[config.mk]
export PLATFORM = asap7
export DESIGN_NAME = aes_key_expand
export DESIGN_NICKNAME = d
export VERILOG_FILES = /design/src/rtl/aes_pkg.sv /design/src/rtl/aes_key_round.sv /design/src/rtl/sbox.sv /design/src/rtl/aes_key_expand.sv
export SDC_FILE = /design/constraint.sdc
export NUM_CORES = 2
export LEC_CHECK = 0
export BUFFER_PORTS_ARGS = -buffer_cell BUFx2_ASAP7_75t_R
export CAP_MARGIN = 40
export CORE_ASPECT_RATIO = 0.9
export CORE_MARGIN = 1.2
export CORE_UTILIZATION = 60
export CORNER = WC
export CTS_CLUSTER_SIZE = 16
export DETAILED_ROUTE_END_ITERATION = 10
export PLACE_DENSITY = 0.8
export SYNTH_ARGS = -nofsm -noshare
export SYNTH_HDL_FRONTEND = slang
export SYNTH_SLANG_ARGS = --single-unit
[constraint.sdc]
# times in ps, capacitances in fF
create_clock -name clk_i -period 5320 [get_ports clk_i]
set_input_delay 1064 -clock clk_i [delete_from_list [all_inputs] [get_ports clk_i]]
set_output_delay 1064 -clock clk_i [all_outputs]
set_load 1 [all_outputs]
[src/rtl/aes_pkg.sv]
// Shared AES key-schedule definitions: round count, round constants,
// expander FSM states and the round-key type.
package aes_pkg;

    localparam int AES_ROUNDS_128 = 10;

    localparam logic [7:0] RCON [1:10] = '{
        8'h01, 8'h02, 8'h04, 8'h08, 8'h10,
        8'h20, 8'h40, 8'h80, 8'h1b, 8'h36
    };

    typedef enum logic {IDLE, RUN} key_exp_state_e;

    typedef logic [127:0] round_key_t;

    // Indices outside 1..10 return zero so callers never index past the table.
    function automatic logic [7:0] rcon_of(input logic [3:0] idx);
        rcon_of = 8'h00;
        for (int i = 1; i <= 10; i++) begin
            if (idx == 4'(i)) begin
                rcon_of = RCON[i];
            end
        end
    endfunction

endpackage

[src/rtl/aes_key_round.sv]
// Combinational AES-128 key-schedule step: next round key from the current
// key and its round constant.
import aes_pkg::*;

module aes_key_round (
    input  round_key_t  cur,
    input  logic [7:0]  rc,
    output round_key_t  nxt
);

    logic [31:0] rot_w3;
    logic [31:0] sub_w3;
    logic [31:0] t;
    logic [31:0] w0n;
    logic [31:0] w1n;
    logic [31:0] w2n;
    logic [31:0] w3n;

    assign rot_w3 = {cur[23:0], cur[31:24]};

    for (genvar i = 0; i < 4; i++) begin : g_subword
        sbox u_sbox (
            .x (rot_w3[8*i +: 4]),
            .y (rot_w3[8*i+4 +: 4]),
            .s (sub_w3[8*i +: 8])
        );
    end

    assign t   = sub_w3 ^ {rc, 24'h000000};
    assign w0n = cur[127:96] ^ t;
    assign w1n = cur[95:64]  ^ w0n;
    assign w2n = cur[63:32]  ^ w1n;
    assign w3n = cur[31:0]   ^ w2n;
    assign nxt = {w0n, w1n, w2n, w3n};

endmodule

[src/rtl/sbox.sv]
// AES forward S-box cell: multiplicative inverse in GF(2^8) followed by
// the affine transform. x is the low nibble of the input byte, y the high.
module sbox (
    input  logic [3:0] x,
    input  logic [3:0] y,
    output logic [7:0] s
);

    function automatic logic [7:0] gf_mul(input logic [7:0] a, input logic [7:0] b);
        logic [7:0] p;
        logic [7:0] aa;
        p  = 8'h00;
        aa = a;
        for (int i = 0; i < 8; i++) begin
            if (b[i]) begin
                p = p ^ aa;
            end
            aa = {aa[6:0], 1'b0} ^ (aa[7] ? 8'h1b : 8'h00);
        end
        return p;
    endfunction

    // a^254 == a^-1 for nonzero a, and maps zero to zero as AES requires.
    function automatic logic [7:0] gf_inv(input logic [7:0] a);
        logic [7:0] sq;
        logic [7:0] acc;
        sq  = a;
        acc = 8'h01;
        for (int i = 1; i < 8; i++) begin
            sq  = gf_mul(sq, sq);
            acc = gf_mul(acc, sq);
        end
        return acc;
    endfunction

    function automatic logic [7:0] affine(input logic [7:0] b);
        return b ^ {b[6:0], b[7]} ^ {b[5:0], b[7:6]} ^ {b[4:0], b[7:5]}
                 ^ {b[3:0], b[7:4]} ^ 8'h63;
    endfunction

    assign s = affine(gf_inv({y, x}));

endmodule

[src/rtl/aes_key_expand.sv]
// Iterative AES-128 key expander streaming round keys 0..ROUNDS over valid/yumi.
// Define AES_KEY_STORE_EN to keep every emitted key in a readable register file.
import aes_pkg::*;

module aes_key_expand #(
    parameter int ROUNDS = AES_ROUNDS_128
) (
    input  logic         clk_i,
    input  logic         reset_i,
    input  logic [127:0] key_i,
    input  logic         key_v_i,
    output logic         ready_o,
    output logic [127:0] rk_o,
    output logic [3:0]   rk_round_o,
    output logic         rk_v_o,
    input  logic         rk_yumi_i
`ifdef AES_KEY_STORE_EN
   ,input  logic [3:0]   rd_addr_i,
    output logic [127:0] rd_data_o,
    output logic         store_full_o
`endif
);

    if (ROUNDS < 1 || ROUNDS > 10) begin : g_bad_rounds
        $error("aes_key_expand: ROUNDS must be in 1..10");
    end

    key_exp_state_e state;
    round_key_t     nxt;
    logic           last;

    // rk_o doubles as the working key and rk_round_o as the round counter.
    aes_key_round u_round (
        .cur (rk_o),
        .rc  (rcon_of(rk_round_o + 4'd1)),
        .nxt (nxt)
    );

    assign last = (rk_round_o == 4'(ROUNDS));

    always_ff @(posedge clk_i) begin
        if (reset_i) begin
            state      <= IDLE;
            ready_o    <= 1'b1;
            rk_v_o     <= 1'b0;
            rk_o       <= '0;
            rk_round_o <= '0;
        end else begin
            case (state)
                IDLE: begin
                    if (key_v_i) begin
                        state      <= RUN;
                        ready_o    <= 1'b0;
                        rk_v_o     <= 1'b1;
                        rk_o       <= key_i;
                        rk_round_o <= '0;
                    end
                end
                RUN: begin
                    if (rk_yumi_i) begin
                        if (last) begin
                            state   <= IDLE;
                            ready_o <= 1'b1;
                            rk_v_o  <= 1'b0;
                        end else begin
                            rk_o       <= nxt;
                            rk_round_o <= rk_round_o + 4'd1;
                        end
                    end
                end
                default: state <= IDLE;
            endcase
        end
    end

`ifdef AES_KEY_STORE_EN
    round_key_t key_file [0:ROUNDS];

    // Entries are written on the same edge that puts the key on rk_o.
    always_ff @(posedge clk_i) begin
        if (reset_i) begin
            store_full_o <= 1'b0;
        end else if (state == IDLE && key_v_i) begin
            key_file[0]  <= key_i;
            store_full_o <= 1'b0;
        end else if (state == RUN && rk_yumi_i && !last) begin
            key_file[rk_round_o + 4'd1] <= nxt;
            if (rk_round_o + 4'd1 == 4'(ROUNDS)) begin
                store_full_o <= 1'b1;
            end
        end
    end

    assign rd_data_o = (rd_addr_i <= 4'(ROUNDS)) ? key_file[rd_addr_i] : '0;
`endif

    a_yumi_needs_valid: assert property (@(posedge clk_i) disable iff (reset_i)
        rk_yumi_i |-> rk_v_o);

endmodule

## Yosys cells after proc, flatten, opt, wreduce, memory -nomap -nowiden

Index checks and enable logic that the tools add are counted.
W data, S select, Z words.

| storage, ports and cells | value |
|---|---|
| bits of input ports | 132 |
| output and inout port bits | 134 |
| flip-flop bits (word level) | 135 |
| word-level logic and storage cells | 1647 |

| operators by class | value |
|---|---|
| add/subtract/negate cells | 1 |
| bitwise operators | 782 |
| reductions and logical operators | 2 |
| muxes and demuxes | 842 |
| eq/ne operators | 15 |

Operator list:

| operator | count |
|---|---|
| $mux W8 | 429 |
| $xor A8 B8 Y8 | 380 |
| $xor A8 B5 Y8 | 364 |
| $mux W5 | 368 |
| $mux W128 | 3 |
| $pmux W128 S2 | 1 |
| $xor A32 B32 Y32 | 5 |
| $mux W4 | 7 |
| $mux W7 | 4 |
| $not A1 Y1 const A | 28 |
| $mux W6 | 4 |
| $eq A4 B3 Y1 const B | 4 |
| $eq A4 B4 Y1 const B | 4 |
| $not A4 Y4 | 4 |
| $mux W1 | 14 |
| $mux W3 | 4 |
| $eq A4 B2 Y1 const B | 2 |
| $mux W2 | 4 |
| $pmux W4 S2 | 1 |
| $ne A2 B2 Y1 const B | 3 |
| $pmux W1 S2 | 3 |
| $reduce_and A3 Y1 | 2 |
| $add A4 B1 Y4 const B | 1 |
| $eq A4 B1 Y1 const B | 1 |
| 2 further kinds | 2 |

## Logic depth before layout (Yosys ltp)

| depth | value |
|---|---|
| depth in word-level cells | 140 |
| gate-level depth with buffers | 60 |

## Hierarchy

Synthesis repeated with hierarchy kept, for this count alone.

| unflattened totals | value |
|---|---|
| cell total of the unflattened synthesis | 8099 |
| area, all modules | 1013.981 sq um |

Modules (own cells, without submodules):

| module | area an instance (sq um) | times used | cells an instance | sequential area each (sq um) |
|---|---|---|---|---|
| sbox | 215.332 | 4 | 1747 | 0.000 |
| aes_key_expand | 123.901 | 1 | 935 | 39.366 |
| aes_key_round | 28.752 | 1 | 176 | 0.000 |

## Worst setup path after synthesis

OpenSTA, ideal clock, no wires.

| timing | value |
|---|---|
| kind | register to register |
| start point | register rk_o[7] |
| end point | register rk_o[10] |
| arrival time | 2860.2 ps |
| stages on the path, launching flop included | 56 |
| setup time | 9.2 ps |
| setup slack | 2450.7 ps |
| cells stage by stage | DFFHQNx1 -> BUFx3 -> BUFx3 -> BUFx3 -> OR3x1 -> OA211x2 -> OA211x2 -> XNOR2x2 -> XNOR2x2 -> XNOR2x1 -> XNOR2x2 -> BUFx3 -> NOR2x1 -> OR3x1 -> OA211x2 -> OR3x1 -> AO211x2 -> NAND3x1 -> [20 not listed] -> NOR2x1 -> XNOR2x2 -> XOR2x2 -> XNOR2x2 -> AND2x2 -> XNOR2x2 -> XNOR2x2 -> AND3x1 -> OR4x1 -> AND4x2 -> NOR2x2 -> XNOR2x2 -> XNOR2x2 -> OR3x1 -> INVx1 -> OA211x2 -> OR4x1 -> OA21x2 |

| on the way | value |
|---|---|
| cells in the longest elaborated chain, start to end | 136 |

RTL lines:

| element | RTL line | source |
|---|---|---|
| from (decl) | aes_key_expand.sv:13 | `output logic [127:0] rk_o,` |
| from (signal assigned) | aes_key_expand.sv:55 | `rk_o <= key_i;` |
| from (signal assigned) | aes_key_expand.sv:66 | `rk_o <= nxt;` |
| $mux W5 / $mux W8 (equally long branches) | sbox.sv:18, sbox.sv:15 |  |
| $xor A8 B5 Y8 / $xor A8 B8 Y8 (equally long branches) | sbox.sv:18, sbox.sv:16 |  |
| $xor A8 B8 Y8 / $mux W8 (equally long branches) | sbox.sv:16, sbox.sv:15 |  |
| $mux W8 / $xor A8 B8 Y8 (equally long branches) | sbox.sv:15, sbox.sv:16 |  |
| $xor A8 B8 Y8 / $mux W8 (equally long branches) | sbox.sv:16, sbox.sv:15 |  |
| $mux W8 / $xor A8 B8 Y8 (equally long branches) | sbox.sv:15, sbox.sv:16 |  |
| $xor A8 B8 Y8 / $mux W8 (equally long branches) | sbox.sv:16, sbox.sv:15 |  |
| $mux W8 / $xor A8 B8 Y8 (equally long branches) | sbox.sv:15, sbox.sv:16 |  |
| [120 not listed] | n/a |  |
| $xor A32 B32 Y32 (*) | aes_key_round.sv:29 | `assign t = sub_w3 ^ {rc, 24'h000000};` |
| $xor A32 B32 Y32 (*) | aes_key_round.sv:30 | `assign w0n = cur[127:96] ^ t;` |
| $xor A32 B32 Y32 (*) | aes_key_round.sv:31 | `assign w1n = cur[95:64] ^ w0n;` |
| $xor A32 B32 Y32 (*) | aes_key_round.sv:32 | `assign w2n = cur[63:32] ^ w1n;` |
| $xor A32 B32 Y32 (*) | aes_key_round.sv:33 | `assign w3n = cur[31:0] ^ w2n;` |
| $mux W128 (*) | aes_key_expand.sv:61 | `if (last) begin` |
| $mux W128 (*) | aes_key_expand.sv:60 | `if (rk_yumi_i) begin` |
| $pmux W128 S2 (*) | aes_key_expand.sv:49 | `case (state)` |

Mark *: on every way between the ends. The rest lies on a longest branch, timed or not. The select of a mux whose other input is x is not followed.
A chain may end at the register's enable or synchronous reset.

## Final worst setup path

| timing | value |
|---|---|
| start point | register rk_o[6] |
| end point | register rk_o[11] |

| on the way | value |
|---|---|
| cells in the longest elaborated chain, start to end | 136 |

RTL lines:

| element | RTL line | source |
|---|---|---|
| $xor A8 B5 Y8 | sbox.sv:18 | `aa = {aa[6:0], 1'b0} ^ (aa[7] ? 8'h1b : 8'h00);` |
| $xor A8 B8 Y8 | sbox.sv:16 | `p = p ^ aa;` |
| $mux W8 | sbox.sv:15 | `if (b[i]) begin` |
| $xor A8 B8 Y8 | sbox.sv:16 |  |
| $mux W8 | sbox.sv:15 |  |
| $xor A8 B8 Y8 | sbox.sv:16 |  |
| $mux W8 | sbox.sv:15 |  |
| $xor A8 B8 Y8 | sbox.sv:16 |  |
| [120 not listed] | n/a |  |
| $xor A32 B32 Y32 (*) | aes_key_round.sv:29 |  |
| $xor A32 B32 Y32 (*) | aes_key_round.sv:30 |  |
| $xor A32 B32 Y32 (*) | aes_key_round.sv:31 |  |
| $xor A32 B32 Y32 (*) | aes_key_round.sv:32 |  |
| $xor A32 B32 Y32 (*) | aes_key_round.sv:33 |  |
| $mux W128 (*) | aes_key_expand.sv:61 |  |
| $mux W128 (*) | aes_key_expand.sv:60 |  |
| $pmux W128 S2 (*) | aes_key_expand.sv:49 |  |

Marked as above.

==> summary.md <==
| Metric | Value |
|---|---|
| Status | `finished clean` |
| RD Place Congestion | `0.6399` |
| Reg2reg setup slack | `slightly below 2000 ps` |
| # rows | `139` |
| Postcts setup bufs | `0` |
| Setup ws final | `between 1500 and 2000 ps` |
| Antenna-violating nets left | `0` |
| Area growth, synth to finish | `0.6365%` |
| Die Y | `40.25 um` |
| Crit path time final | `between 3000 and 4000 ps` |
| Gr ovfl total | `0` |
| Synth warnings | `1` |
| Dpl ws | `around 2000 ps` |
| Crit path kind | `reg -> reg` |
| Clock Tree Buf Depth | `2` |
| Gate Count Post-Synth | `7839` |
| Avg Synthesized Cell Area | `around 0.12 um^2` |
| Routed wire length | `between 20 and 25 mm` |
| Initial core utilization | `between 60% and 70%` |
| Async set-reset flop share out of synthesis | `0%` |
| Largest net degree at the start of global routing | `just over 80` |
| DRT iter0 DRCs | `~1500` |
| Final Cycle Share | `63.40%` |
| Critical path startpoint category | `flip-flop` |
| Worst skew pair latency | `between 100 and 150 ps` |
| IO Count | `266` |
| WP data required | `5428 ps` |
| DRC | `0` |
| CTS tree | `built` |
| Syn_nets | `around 8000` |
| R2R Path End | `rk_o[11]` |
| Final core occ | `approximately three fifths` |
| Core Box Area | `about 0.0016 mm^2` |
| Crit path arrival time | `between 3000 and 4000 ps` |
| Hold depth | `1` |
| Net count reported at finish | `~8000` |
| Total Routing Usage GR | `roughly 15%` |
| RSZ-0062 raised after global routing | `false` |
| R2r startpoint | `rk_o[6]` |
| Relative slew slack | `just under 20%` |
| HPWL after DPL | `approximately 19 mm` |
| Total negative slack | `0 ps` |
| Worst-path clk slew | `21 ps` |
| Placed cell count | `between 8000 and 9000` |
| Die Width | `44.46 um` |
| Layout Cells excl Fill | `just over 8000` |
| CP endpoint kind | `flip-flop` |
| Post-Syn Area | `approximately 960 um^2` |
| Register area | `roughly 39 um^2` |
| Share of post-route cells with drive strength above 1 | `between 50% and 60%` |
| Min-Delay Path Class | `reg -> reg` |
| Multi-input logic area | `between 800 and 900 um^2` |
| Max cap viols | `0` |
| Flops & latches, synth | `between 100 and 150` |
| Die area | `0.001790 mm^2` |
| N_diodes | `0` |
| Fin. Hold Viols | `0` |
| CP max FO | `24` |
| Slew Viols, Final | `0` |
| # resized after CTS | `0` |
| Port-buffer cells | `roughly 270` |
| Fin Clk Skew | `26.87 ps` |
| First-pass GRT wire length | `about 35 mm` |
| H-Tree Depth | `4` |
| Ys flop type | `DFFHQNx1` |
| Vias/cell | `around 8.7` |
| CP bufs+invs | `4` |
| Wirelength per Cell | `2.925 um` |
| Fmax | `~300 MHz` |
| Setup-failing EPs final | `0` |
| Crit-path leading delay family | `simple AND/OR/NAND/NOR gates` |
| Most common cell on crit path | `XNOR2x1` |
| Drt first pass iters | `4` |
| Via count | `between 70000 and 80000` |
| R2R depth | `52` |
| Worst path max stage delay | `148 ps` |
| Cts bufs inserted | `17` |
| Worst-Margin Slew | `between 200 and 300 ps` |
| Seq/Total Area, Yosys | `around 4.1%` |
| Vias in the first global route | `~62000` |
| Clock sink total | `roughly 140` |
| # fillers | `8089` |
| Hold_sp | `rk_v_o` |
| Count of different cell masters after synthesis | `61` |
| Slowest-stage cell, CP | `AND4x1` |
| CTS Root Cell | `BUFx8` |
| Hold path endpoint | `rk_v_o` |
| Hold_buf cts | `0` |
[metal layers]
metal | vias to the layer above | global-route usage, % | routed length, um
M4 | 443 | 3.832 | 3088
M1 | 25900 | - | -
M3 | 5083 | 31.83 | 11750
M7 | - | 0 | 0
M2 | 39050 | 34.99 | 8236
M6 | 0 | 0 | 13
M5 | 13 | 3.076 | 714
[sequential cells by signal, summed over array words and instances (netlist names)]
register / count
rk_round_o: 4
state: 1
rk_v_o: 1
rk_o: 128
ready_o: 1
[worst register-to-register path: cells and delay by family, from the launching register on]
kind	cells	stage delay, ps
flops	1	137
xor+xnor	13	859
buf+inv	4	297
compound gates	17	960
simple gates	18	1112
[layout by cell type (no fill, tap or decap), drive strengths merged, types with 90 or more instances in the layout]
master and n:
DFFHQN 135, AO21 467, BUF 323, XNOR2 2322
OA211 182, AND3 356, OR2 90, NAND2 394
OA21 345, XOR2 299, NOR2 336, AO32 117
OAI21 99, OR3 320, AND2 999, INV 336
AOI21 100
[worst max-delay path by stage]
stage                           to  startpoint  cells past startpoint
after floorplan           rk_o[10]     rk_o[7]                     55
after global placement    rk_o[15]     rk_o[6]                     53
after detailed placement  rk_o[15]     rk_o[6]                     53
after CTS                 rk_o[15]     rk_o[6]                     53
after global routing      rk_o[15]     rk_o[6]                     53
final                     rk_o[11]     rk_o[6]                     52
[layout make-up]
cell class	instances	share of cell area, %
multi-input combinational	6986	89.97
clock inverter	13	0.3731
tap	348	1.056
timing repair buffer	304	2.329
inverter	333	1.550
sequential	135	4.108
clock buffer	19	0.6097
[through the flow]
step / hold WS [ps] / instance area (um^2)
CTS: 79.89 / 961.4
detailed placement: 77.60 / 951.9
finish: 80.88 / 961.4
global placement: 78.71 / 951.9
global route: 81.90 / 961.4
floorplan: 75.72 / 955.3
[Yosys cell counts, drive strengths merged, types with 6 or more instances]
library cell	instances	area (um^2)
AND2	999	87.68
AND3	356	31.17
AND4	69	7.290
AND5	11	1.283
AO21	467	41.00
AO211	63	14.70
AO22	30	3.951
AO221	32	4.695
AO31	12	2.799
AO32	117	13.65
AOI21	100	11.66
AOI211	45	7.873
AOI22	42	6.124
BUF	385	36.10
DFFHQN	135	39.37
INV	333	14.86
NAND2	394	34.99
NAND3	82	13.15
NOR2	336	29.57
NOR3	67	10.75
OA21	345	35.21
OA211	182	21.23
OA22	6	0.8748
OA31	27	5.905
OAI21	99	11.55
OAI22	13	1.895
OR2	90	7.990
OR3	320	28.08
OR4	40	4.112
OR5	7	0.8311
XNOR2	2322	374.4
XOR2	299	48.00
[cells by family (layout without fill, tap and decap cells)]
| kind of cell | count (synthesis) | in the layout | synth area share, % |
|---|---|---|---|
| compound gates | 1593 | 1593 | 19.42 |
| xor+xnor | 2621 | 2621 | 44.22 |
| fa+ha+maj | 1 | 1 | 0.01374 |
| buf+inv | 718 | 669 | 5.334 |
| flops | 135 | 135 | 4.121 |
| simple gates | 2771 | 2771 | 26.89 |
Power is not shown: default switching activity piles up to over one toggle a cycle in this logic, so the estimate is an artifact.
